[src/rtl/rgbw_pkg.sv]
// rtl/rgbw_pkg.sv - shared state encodings and frame field indices for rgbw_frame_ctrl
package rgbw_pkg;

    typedef enum logic [2:0] {
        ST_IDLE    = 3'd0,
        ST_PAYLOAD = 3'd1,
        ST_CHECK   = 3'd2,
        ST_COMMIT  = 3'd3,
        ST_DRAIN   = 3'd4
    } state_t;

    localparam int unsigned FLD_MODE   = 0;
    localparam int unsigned FLD_LINT   = 1;
    localparam int unsigned FLD_COLOR  = 2;
    localparam int unsigned FLD_RED    = 3;
    localparam int unsigned FLD_GREEN  = 4;
    localparam int unsigned FLD_BLUE   = 5;
    localparam int unsigned FLD_WHITE  = 6;
    localparam int unsigned NUM_FIELDS = 7;

    localparam logic [7:0] SYNC_BYTE_DEFAULT = 8'hA5;

endpackage

[src/rtl/rgbw_frame_ctrl_if.sv]
// rtl/rgbw_frame_ctrl_if.sv - byte-receiver input and committed-parameter output bundle
interface rgbw_frame_ctrl_if;

    logic       rx_rdy;
    logic [7:0] rx_data;
    logic       cs;
    logic [7:0] mode_o;
    logic [7:0] lint_o;
    logic [7:0] color_idx_o;
    logic [7:0] red_o;
    logic [7:0] green_o;
    logic [7:0] blue_o;
    logic [7:0] white_o;
    logic       frame_valid;
    logic       frame_err;
    logic       busy;

    modport master (
        output rx_rdy, rx_data, cs,
        input  mode_o, lint_o, color_idx_o, red_o, green_o, blue_o, white_o,
        input  frame_valid, frame_err, busy
    );

    modport slave (
        input  rx_rdy, rx_data, cs,
        output mode_o, lint_o, color_idx_o, red_o, green_o, blue_o, white_o,
        output frame_valid, frame_err, busy
    );

endinterface

[src/rtl/rdy_edge_det.sv]
// rtl/rdy_edge_det.sv - turns the SPI byte-ready level into a one-cycle byte strobe
module rdy_edge_det (
    input  logic clk,
    input  logic reset,
    input  logic rdy_i,
    output logic strobe_o
);

    logic rdy_q;

    always_ff @(posedge clk or negedge reset) begin
        if (!reset) begin
            rdy_q <= 1'b0;
        end else begin
            rdy_q <= rdy_i;
        end
    end

    assign strobe_o = rdy_i & ~rdy_q;

endmodule

[src/rtl/rgbw_frame_ctrl.sv]
// rtl/rgbw_frame_ctrl.sv - RGBW frame sequencer with atomic commit; optional checksum byte via FRAME_CHECKSUM_EN
module rgbw_frame_ctrl
    import rgbw_pkg::*;
#(
    parameter logic [7:0] SYNC_BYTE   = SYNC_BYTE_DEFAULT,
    parameter int unsigned TIMEOUT_W  = 12,
    parameter int unsigned TIMEOUT_MAX = 4095
) (
    input  logic               clk,
    input  logic               reset,
    rgbw_frame_ctrl_if.slave   bus
);

    localparam logic [TIMEOUT_W-1:0] TMO_LIMIT = TIMEOUT_W'(TIMEOUT_MAX);

    state_t                 state_q, state_d;
    logic [2:0]             idx_q, idx_d;
    logic [TIMEOUT_W-1:0]   tmo_q, tmo_d;
    logic [7:0]             shadow_q [NUM_FIELDS];
    logic [7:0]             out_q    [NUM_FIELDS];
    logic                   frame_valid_q, frame_err_q;
    logic                   shadow_we, commit, err_d;
    logic                   strobe, byte_stb;
`ifdef FRAME_CHECKSUM_EN
    logic [7:0]             acc_q, acc_d;
`endif

    rdy_edge_det u_edge (
        .clk      (clk),
        .reset    (reset),
        .rdy_i    (bus.rx_rdy),
        .strobe_o (strobe)
    );

    assign byte_stb = strobe & ~bus.cs;

    // Aborts (cs release, timeout) are tested before the strobe so they win a same-cycle race.
    always_comb begin
        state_d   = state_q;
        idx_d     = idx_q;
        tmo_d     = '0;
        shadow_we = 1'b0;
        commit    = 1'b0;
        err_d     = 1'b0;
`ifdef FRAME_CHECKSUM_EN
        acc_d     = acc_q;
`endif
        case (state_q)
            ST_IDLE: begin
                idx_d = '0;
`ifdef FRAME_CHECKSUM_EN
                acc_d = SYNC_BYTE;
`endif
                if (byte_stb && bus.rx_data == SYNC_BYTE) begin
                    state_d = ST_PAYLOAD;
                end
            end
            ST_PAYLOAD, ST_CHECK: begin
                tmo_d = (tmo_q == TMO_LIMIT) ? tmo_q : tmo_q + 1'b1;
                if (bus.cs) begin
                    err_d   = 1'b1;
                    state_d = ST_IDLE;
                end else if (tmo_q == TMO_LIMIT) begin
                    err_d   = 1'b1;
                    state_d = ST_DRAIN;
                end else if (byte_stb) begin
                    tmo_d = '0;
                    if (state_q == ST_PAYLOAD) begin
                        shadow_we = 1'b1;
                        idx_d     = idx_q + 3'd1;
`ifdef FRAME_CHECKSUM_EN
                        acc_d     = acc_q ^ bus.rx_data;
                        if (idx_q == 3'(FLD_WHITE)) state_d = ST_CHECK;
`else
                        if (idx_q == 3'(FLD_WHITE)) state_d = ST_COMMIT;
`endif
                    end else begin
`ifdef FRAME_CHECKSUM_EN
                        if (bus.rx_data == acc_q) begin
                            state_d = ST_COMMIT;
                        end else begin
                            err_d   = 1'b1;
                            state_d = ST_DRAIN;
                        end
`else
                        err_d   = 1'b1;
                        state_d = ST_DRAIN;
`endif
                    end
                end
            end
            ST_COMMIT: begin
                commit  = 1'b1;
                state_d = ST_DRAIN;
            end
            ST_DRAIN: begin
                if (bus.cs) state_d = ST_IDLE;
            end
            default: state_d = ST_IDLE;
        endcase
    end

    always_ff @(posedge clk or negedge reset) begin
        if (!reset) begin
            state_q       <= ST_IDLE;
            idx_q         <= '0;
            tmo_q         <= '0;
            frame_valid_q <= 1'b0;
            frame_err_q   <= 1'b0;
`ifdef FRAME_CHECKSUM_EN
            acc_q         <= SYNC_BYTE;
`endif
            for (int i = 0; i < NUM_FIELDS; i++) begin
                shadow_q[i] <= 8'h00;
                out_q[i]    <= 8'h00;
            end
        end else begin
            state_q       <= state_d;
            idx_q         <= idx_d;
            tmo_q         <= tmo_d;
            frame_valid_q <= commit;
            frame_err_q   <= err_d;
`ifdef FRAME_CHECKSUM_EN
            acc_q         <= acc_d;
`endif
            if (shadow_we) shadow_q[idx_q] <= bus.rx_data;
            if (commit) begin
                for (int i = 0; i < NUM_FIELDS; i++) out_q[i] <= shadow_q[i];
            end
        end
    end

    assign bus.mode_o      = out_q[FLD_MODE];
    assign bus.lint_o      = out_q[FLD_LINT];
    assign bus.color_idx_o = out_q[FLD_COLOR];
    assign bus.red_o       = out_q[FLD_RED];
    assign bus.green_o     = out_q[FLD_GREEN];
    assign bus.blue_o      = out_q[FLD_BLUE];
    assign bus.white_o     = out_q[FLD_WHITE];
    assign bus.frame_valid = frame_valid_q;
    assign bus.frame_err   = frame_err_q;
    assign bus.busy        = (state_q != ST_IDLE);

endmodule

[src/flat_wrapper.sv]
// flat-port wrapper written by rule: the top's interface ports become plain ports
module rgbw_frame_ctrl_flat import rgbw_pkg::*;
#(
    parameter logic [7:0] SYNC_BYTE   = SYNC_BYTE_DEFAULT,
    parameter int unsigned TIMEOUT_W  = 12,
    parameter int unsigned TIMEOUT_MAX = 4095
)
  (clk, reset, bus_rx_rdy, bus_rx_data, bus_cs, bus_mode_o, bus_lint_o, bus_color_idx_o, bus_red_o, bus_green_o, bus_blue_o, bus_white_o, bus_frame_valid, bus_frame_err, bus_busy);
  rgbw_frame_ctrl_if bus_i ();
  input  logic clk;
  input  logic reset;
  input wire logic [$bits(bus_i.rx_rdy)-1:0] bus_rx_rdy;
  input wire logic [$bits(bus_i.rx_data)-1:0] bus_rx_data;
  input wire logic [$bits(bus_i.cs)-1:0] bus_cs;
  output wire logic [$bits(bus_i.mode_o)-1:0] bus_mode_o;
  output wire logic [$bits(bus_i.lint_o)-1:0] bus_lint_o;
  output wire logic [$bits(bus_i.color_idx_o)-1:0] bus_color_idx_o;
  output wire logic [$bits(bus_i.red_o)-1:0] bus_red_o;
  output wire logic [$bits(bus_i.green_o)-1:0] bus_green_o;
  output wire logic [$bits(bus_i.blue_o)-1:0] bus_blue_o;
  output wire logic [$bits(bus_i.white_o)-1:0] bus_white_o;
  output wire logic [$bits(bus_i.frame_valid)-1:0] bus_frame_valid;
  output wire logic [$bits(bus_i.frame_err)-1:0] bus_frame_err;
  output wire logic [$bits(bus_i.busy)-1:0] bus_busy;
  assign bus_i.rx_rdy = bus_rx_rdy;
  assign bus_i.rx_data = bus_rx_data;
  assign bus_i.cs = bus_cs;
  assign bus_mode_o = bus_i.mode_o;
  assign bus_lint_o = bus_i.lint_o;
  assign bus_color_idx_o = bus_i.color_idx_o;
  assign bus_red_o = bus_i.red_o;
  assign bus_green_o = bus_i.green_o;
  assign bus_blue_o = bus_i.blue_o;
  assign bus_white_o = bus_i.white_o;
  assign bus_frame_valid = bus_i.frame_valid;
  assign bus_frame_err = bus_i.frame_err;
  assign bus_busy = bus_i.busy;
  rgbw_frame_ctrl #(.SYNC_BYTE(SYNC_BYTE), .TIMEOUT_W(TIMEOUT_W), .TIMEOUT_MAX(TIMEOUT_MAX)) u_core (.clk(clk), .reset(reset), .bus(bus_i));
endmodule
[config.mk]
export PLATFORM = ihp-sg13g2
export DESIGN_NAME = rgbw_frame_ctrl_flat
export DESIGN_NICKNAME = d
export VERILOG_FILES = /design/src/rtl/rgbw_pkg.sv /design/src/rtl/rgbw_frame_ctrl_if.sv /design/src/rtl/rdy_edge_det.sv /design/src/rtl/rgbw_frame_ctrl.sv /design/src/flat_wrapper.sv
export SDC_FILE = /design/constraint.sdc
export NUM_CORES = 1
export LEC_CHECK = 0
export ABC_AREA = 1
export BUFFER_PORTS_ARGS = -buffer_cell sg13g2_buf_2
export CORE_MARGIN = 22
export CORE_UTILIZATION = 57
export CTS_CLUSTER_DIAMETER = 100
export DETAILED_ROUTE_END_ITERATION = 12
export PLACE_DENSITY = 0.82
export RECOVER_POWER = 100
export SYNTH_ARGS = -nofsm -noshare
export SYNTH_HDL_FRONTEND = slang
export SYNTH_SLANG_ARGS = --single-unit
[constraint.sdc]
create_clock -name clk -period 2.59 [get_ports clk]
set_input_delay 0.518 -clock clk [delete_from_list [all_inputs] [get_ports clk]]
set_output_delay 0.518 -clock clk [all_outputs]
set_load 0.005 [all_outputs]
==> metrics.yaml, run 1 <==
status:
  status: "finished with violations"
  violations: "fanout limit"
grt:
  busiest_layer: "Metal2"
  metal3_usage: 0.1186
  grt_max_degree: 17
  use_metal2: 0.1983
  grt_pass1_vias: 4185
  grt_usage: 0.07787
  grt_first_pass_wirelength_mm: 28.08
  antenna_found_initial: 0
  gr-total-overflow: 0
  metal4_usage: 0.004514
setup_path:
  worstPathMaxFanout: 8
  crit_chain: "nand2_1 -> nor3_2 -> nand4_1 -> nor3_1 -> nand4_1 -> nand3_1 -> nor2b_1 -> buf_1 -> nand2_1 -> nand2_1 -> nand2_1"
  cp.arrival_ps: 2460
  critPathKind: "register to register"
  cp.required_ps: 2900
  critPathMostFrequentCell: "nand2_1"
  cp-end-kind: "register"
  cp_slowest_stage_delay_ps: 330
  crit_slowest_cell: "nand4_1"
  r2r_cells: 11
  worstSetupStartpointType: "register"
sta:
  setup_tns_ps: 0
  rsz0062_at_grt: "no"
  drv_fanout: 1
  fin_hold_ws_ps: 188.2
  drv_slew: 0
  tightest_slew_ps: 509.8
  skew_ps: 10.35
  max_freq_mhz: 465.2
  finalCritPeriodShare: 0.8300
  setup_violations: 0
  slew_headroom: 0.7967
  finalHoldViolCount: 0
  period_needed_ps: 2150
cts:
  cts_resized: 0
  numCtsBuffers: 49
  cts_tree: "done"
  clkTransAtPathRegs_ps: 40
  clk_latency_ps: 430
  clock-sinks: 133
  cts-root-buf: "buf_4"
  h-tree-depth: 5
  clockBufferDepth: 3
  postCtsSetupBuffers: 0
  hold_buffers: 0
pwr:
  finalPower_mw: 5.052
  peakVddDrop_mv: 4.446
  p_per_area_mw_per_mm2: 436.9
  power_leakage_nw: 449.2
synthesis:
  synth-xor-area-share: 0.001434
  synthCells: 519
  synth_top_cell_area_share: 0.6437
  synthFlopType: "dfrbpq_1"
  syn_area_mm2: 0.01012
  synth_compound_area_frac: 0.02635
  ys.warnings.count: 1
  synth_comb_area_leader: "simple AND/OR/NAND/NOR gates"
  synth_nets: 531
  ys_ff_latch: 133
  yosys-top-cells-area: "dfrbpq_1 (64%), nand2_1 (11%), mux2_1 (9.7%)"
  yosys.area.top_type: "dfrbpq_1"
  muxShareOfSynthArea: 0.09679
  yosysUniqueCellTypes: 20
  seq_area_frac_synth: 0.6437
  avgSynthCellArea_um2: 19.50
  synthSimpleGateAreaFrac: 0.1907
floorplanning:
  die_w_um: 177.3
  dieHeight_um: 177.3
  taps: 0
  coreArea_mm2: 0.01759
  num_rows: 35
  start_util: 0.5755
  ioPinCount: 71
  die_area_mm2: 0.03142
worst_hold_path:
  whs_path_depth: 1
  min_path_type: "input port to register"
detailed_routing:
  drc: 0
  first_pass_iters: 5
  drt-vias-per-instance: 6.189
  routed_wl_mm: 17.77
  vias: 4060
  drtIter0Drc: 132
  wl_per_cell_um: 27.09
  ant_nets: 0
finish:
  final_common_cell: "nand2_1"
  n_antenna_cell: 0
  final_nets: 665
  layout_common_cells: "nand2_1 (157), dfrbpq_1 (133), buf_1 (104), mux2_1 (54), nand3_1 (45)"
  drive_gt1_frac: 0.09299
  area_growth_pct: 14.23
  design_area_mm2: 0.01156
  fin_util: 0.6573
place:
  place.gp.congestion: 0.4826
  port_buffers: 70
  hpwlAfterDp_mm: 13.03
  place_area_mm2: 0.01081
job:
  drv_cap: 0
[worst max-delay path: cells and delay by family (launching register included)]
kind / cells / cell delay (ps)
buf+inv: 1 / 150
flops: 1 / 200
simple gates: 10 / 1690
[metrics by stage]
stage                     std cells  setup WS [ps]
after floorplan                 519           1098
after global placement          602          733.5
after detailed placement        602          651.6
after CTS                       656          650.8
after global routing            656          225.4
final                           656          440.4
[synth_stat cells, drive strengths merged, types with 2 or more instances]
| cell | instances |
|---|---|
| nand2 | 159 |
| dfrbpq | 133 |
| mux2 | 54 |
| nand3 | 45 |
| buf | 30 |
| inv | 29 |
| o21ai | 21 |
| nor2 | 20 |
| nor3 | 9 |
| a21oi | 7 |
| nand4 | 4 |
| nor2b | 3 |
| nand3b | 2 |
[path summary, 6_finish.rpt]
path	to	start	slack (ps)
min	u_core.u_edge.rdy_q	bus_rx_rdy	190
min reg2reg	u_core.shadow_q[38]	u_core.shadow_q[38]	290
min in group asynchronous	u_core.shadow_q[41]	reset	400
max in group asynchronous	u_core.bus.color_idx_o[1]	reset	1410
max reg2reg	u_core.shadow_q[43]	u_core.tmo_q[0]	440
max	u_core.shadow_q[43]	u_core.tmo_q[0]	440
[layout make-up]
class                   count  area, um^2
flip-flops and latches    133        6516
fillers                   816        6027
multi-input cells         327        3170
clock buffers              49       856.4
repair buffers            113       836.4
inverters                  29       157.9
clock inverters             5       27.22
[report_power, final]
part           internal [mW]  switching (mW)
registers               3.07          0.0883
logic                  0.127           0.266
clock network          0.922           0.582
[cells by family (layout without fill, tap and decap cells)]
kind of cell,count (synthesis),after routing
AND/OR/NAND/NOR,243,243
flip-flops,133,133
buffers and inverters,59,196
multiplexers,54,54
AO/OA/AOI/OAI,29,29
XOR/XNOR,1,1
[layer usage]
layer / wire length [um] / part of all wire
Metal5: 0 / 0
Metal4: 706 / 0.040
Metal3: 7648 / 0.43
Metal2: 9417 / 0.53
[flip-flops by register name, summed over array words and instances, names as in the netlist, 3 cells and up]
| register | flops |
|---|---|
| u_core.shadow_q | 56 |
| u_core.tmo_q | 12 |
| u_core.bus.blue_o | 8 |
| u_core.bus.color_idx_o | 8 |
| u_core.bus.green_o | 8 |
| u_core.bus.lint_o | 8 |
| u_core.bus.mode_o | 8 |
| u_core.bus.red_o | 8 |
| u_core.bus.white_o | 8 |
| u_core.idx_q | 3 |
| u_core.state_q | 3 |
Note: power is estimated with default switching activity, not from simulation.
==> run 2: changes to the inputs <==
--- a/config.mk
+++ b/config.mk
@@ -8,10 +8,10 @@
 export ABC_AREA = 1
 export BUFFER_PORTS_ARGS = -buffer_cell sg13g2_buf_2
 export CORE_MARGIN = 22
-export CORE_UTILIZATION = 57
+export CORE_UTILIZATION = 51
 export CTS_CLUSTER_DIAMETER = 100
 export DETAILED_ROUTE_END_ITERATION = 12
-export PLACE_DENSITY = 0.82
+export PLACE_DENSITY = 0.77
 export RECOVER_POWER = 100
 export SYNTH_ARGS = -nofsm -noshare
 export SYNTH_HDL_FRONTEND = slang
==> constraint.sdc (replaced) <==
create_clock -name clk -period 1.9 [get_ports clk]
set_input_delay 0.38 -clock clk [delete_from_list [all_inputs] [get_ports clk]]
set_output_delay 0.38 -clock clk [all_outputs]
set_load 0.005 [all_outputs]
==> run 2 against run 1 <==
- the flow still finishes with violations (fanout limit)
- total power grew 65%
- global-route usage shrank 0.33 points
- via count decreased by 0.25%
- wire length is 2.4% higher
- critical path type unchanged
- critical endpoint is now u_core.shadow_q[22]
==> metrics.yaml, run 2 (synthesis results as in run 1) <==
cts:
  hold_buffers: 0
  clockBufferDepth: 3
  clk_latency_ps: 370
  clkTransAtPathRegs_ps: 30
  clock-sinks: 133
  h-tree-depth: 5
  numCtsBuffers: 49
  cts-root-buf: "buf_8"
  cts_resized: 0
  postCtsSetupBuffers: 0
  cts_tree: "done"
finish:
  nFillCells: 943
  n_antenna_cell: 0
  design_area_mm2: 0.01229
  area_growth_pct: 21.46
  layoutNonFillerInstCount: 667
  largestRegisters: "u_core.shadow_q (56), u_core.tmo_q (12)"
  final_nets: 676
  layout_common_cells: "nand2_1 (156), dfrbpq_1 (133), buf_1 (115), mux2_1 (54), nand3_1 (45)"
  largest_reg_flops: 56
  register_area_mm2: 0.006516
  top_register: "u_core.shadow_q"
  drive_gt1_frac: 0.09295
  final_common_cell: "nand2_1"
  multi_input_area_mm2: 0.003173
sta:
  period_needed_ps: 1725
  slew_headroom: 0.8483
  finalCritPeriodShare: 0.9080
  drv_slew: 0
  setup_tns_ps: 0
  finalHoldViolCount: 0
  rsz0062_at_grt: "no"
  fin_hold_ws_ps: 113.8
  setup_violations: 0
  skew_ps: 16.60
  tightest_slew_ps: 380.5
  drv_fanout: 1
  max_freq_mhz: 579.7
pwr:
  seqPwrFrac: 0.517
  swShare: 0.1774
  p_per_area_mw_per_mm2: 678.9
  p_sw_mw: 1.480
  p_clk_frac: 0.420
  power_frac_comb: 0.063
  p_int_mw: 6.866
  peakVddDrop_mv: 7.275
  power_leakage_nw: 552.8
setup_path:
  cp.required_ps: 2140
  critPathMostFrequentCell: "nand2_1"
  cp_slowest_stage_delay_ps: 210
  crit_slowest_cell: "dfrbpq_1"
  worstPathMaxFanout: 8
  worstSetupStartpointType: "register"
  crit_chain: "nand2_2 -> nor3_1 -> nand4_1 -> nor3_2 -> nand4_1 -> nand3_1 -> nor2_1 -> buf_1 -> nand2_1 -> nand2_1 -> nand2_1"
  cp.arrival_ps: 1970
  critPathKind: "register to register"
  cp-end-kind: "register"
grt:
  gr-total-overflow: 0
  grt_max_degree: 17
  antenna_found_initial: 0
  grt_first_pass_wirelength_mm: 28.73
  grt_usage: 0.07457
  grt_pass1_vias: 4181
floorplanning:
  dieHeight_um: 184.9
  coreArea_mm2: 0.01967
  start_util: 0.5146
  die_w_um: 184.9
  taps: 0
  ioPinCount: 71
  num_rows: 37
  die_area_mm2: 0.03418
place:
  place.gp.congestion: 0.4958
  dp_cells: 613
  port_buffers: 70
  hpwlAfterDp_mm: 13.02
  place_area_mm2: 0.01089
job:
  drv_cap: 0
detailed_routing:
  drtIter0Drc: 148
  wl_per_cell_um: 27.29
  wl_metal3_mm: 7.809
  drc: 0
  drt-vias-per-instance: 6.072
  wl_metal4_um: 508
  first_pass_iters: 4
  ant_nets: 0
  wl_metal2_mm: 9.884
  routed_wl_mm: 18.20
  vias: 4050
status:
  status: "finished with violations"
  violations: "fanout limit"
worst_hold_path:
  min_path_type: "input port to register"
==> run 2: changes by cell type in the layout (fill, tap and decap cells not counted), sizes merged <==
| cell | delta |
|---|---|
| buf | +11 |
==> run 2: worst max-delay path, delay by kind of cell (launching register included) <==
kind,cells,cell delay (ps)
flops,1,210
buf+inv,1,140
simple gates,10,1280
==> run 2: final cells by class <==
cell class / instances / area share
clock buffers: 49 / 0.1223
clock inverters: 5 / 0.002214
inverters: 29 / 0.01284
multi-input cells: 327 / 0.2581
flip-flops and latches: 133 / 0.5300
repair buffers: 124 / 0.07453
==> run 2: metal layers <==
metal	vias up	share of wire	GRT usage
Metal1	2099	-	-
Metal2	1873	0.54	0.1920
Metal3	78	0.43	0.1147
Metal4	0	0.028	0.0008011
Metal5	-	0	0
==> run 2: final timing paths <==
path / from / to / slack, ps / cells after the start
max in group asynchronous: reset / u_core.shadow_q[3] / 1020 / 3
setup reg to reg: u_core.tmo_q[0] / u_core.shadow_q[22] / 170 / 11
hold reg to reg: u_core.shadow_q[24] / u_core.shadow_q[24] / 280 / 2
min in group asynchronous: reset / u_core.bus.blue_o[6] / 360 / 1
hold / removal: bus_rx_rdy / u_core.u_edge.rdy_q / 110 / 1
setup / recovery: u_core.tmo_q[0] / u_core.shadow_q[22] / 170 / 11
==> run 2: power groups by stage <==
stage,Combinational (mW),Sequential [mW],Clock [mW]
after floorplan,0.363,4.30,0
after global placement,0.505,4.34,0
after detailed placement,0.532,4.34,0
after CTS,0.536,4.31,3.54
after global routing,0.600,4.33,3.68
final,0.528,4.31,3.51
==> run 2: stage by stage <==
step	util	setup WS, ps	power (mW)
6_report	0.6250	174.8	8.346
5_1_grt	0.6250	37.70	8.609
4_1_cts	0.6317	245.2	8.387
3_5_place_dp	0.5538	236.5	4.874
3_3_place_gp	0.5538	326.6	4.841
2_1_floorplan	-	407.6	4.659
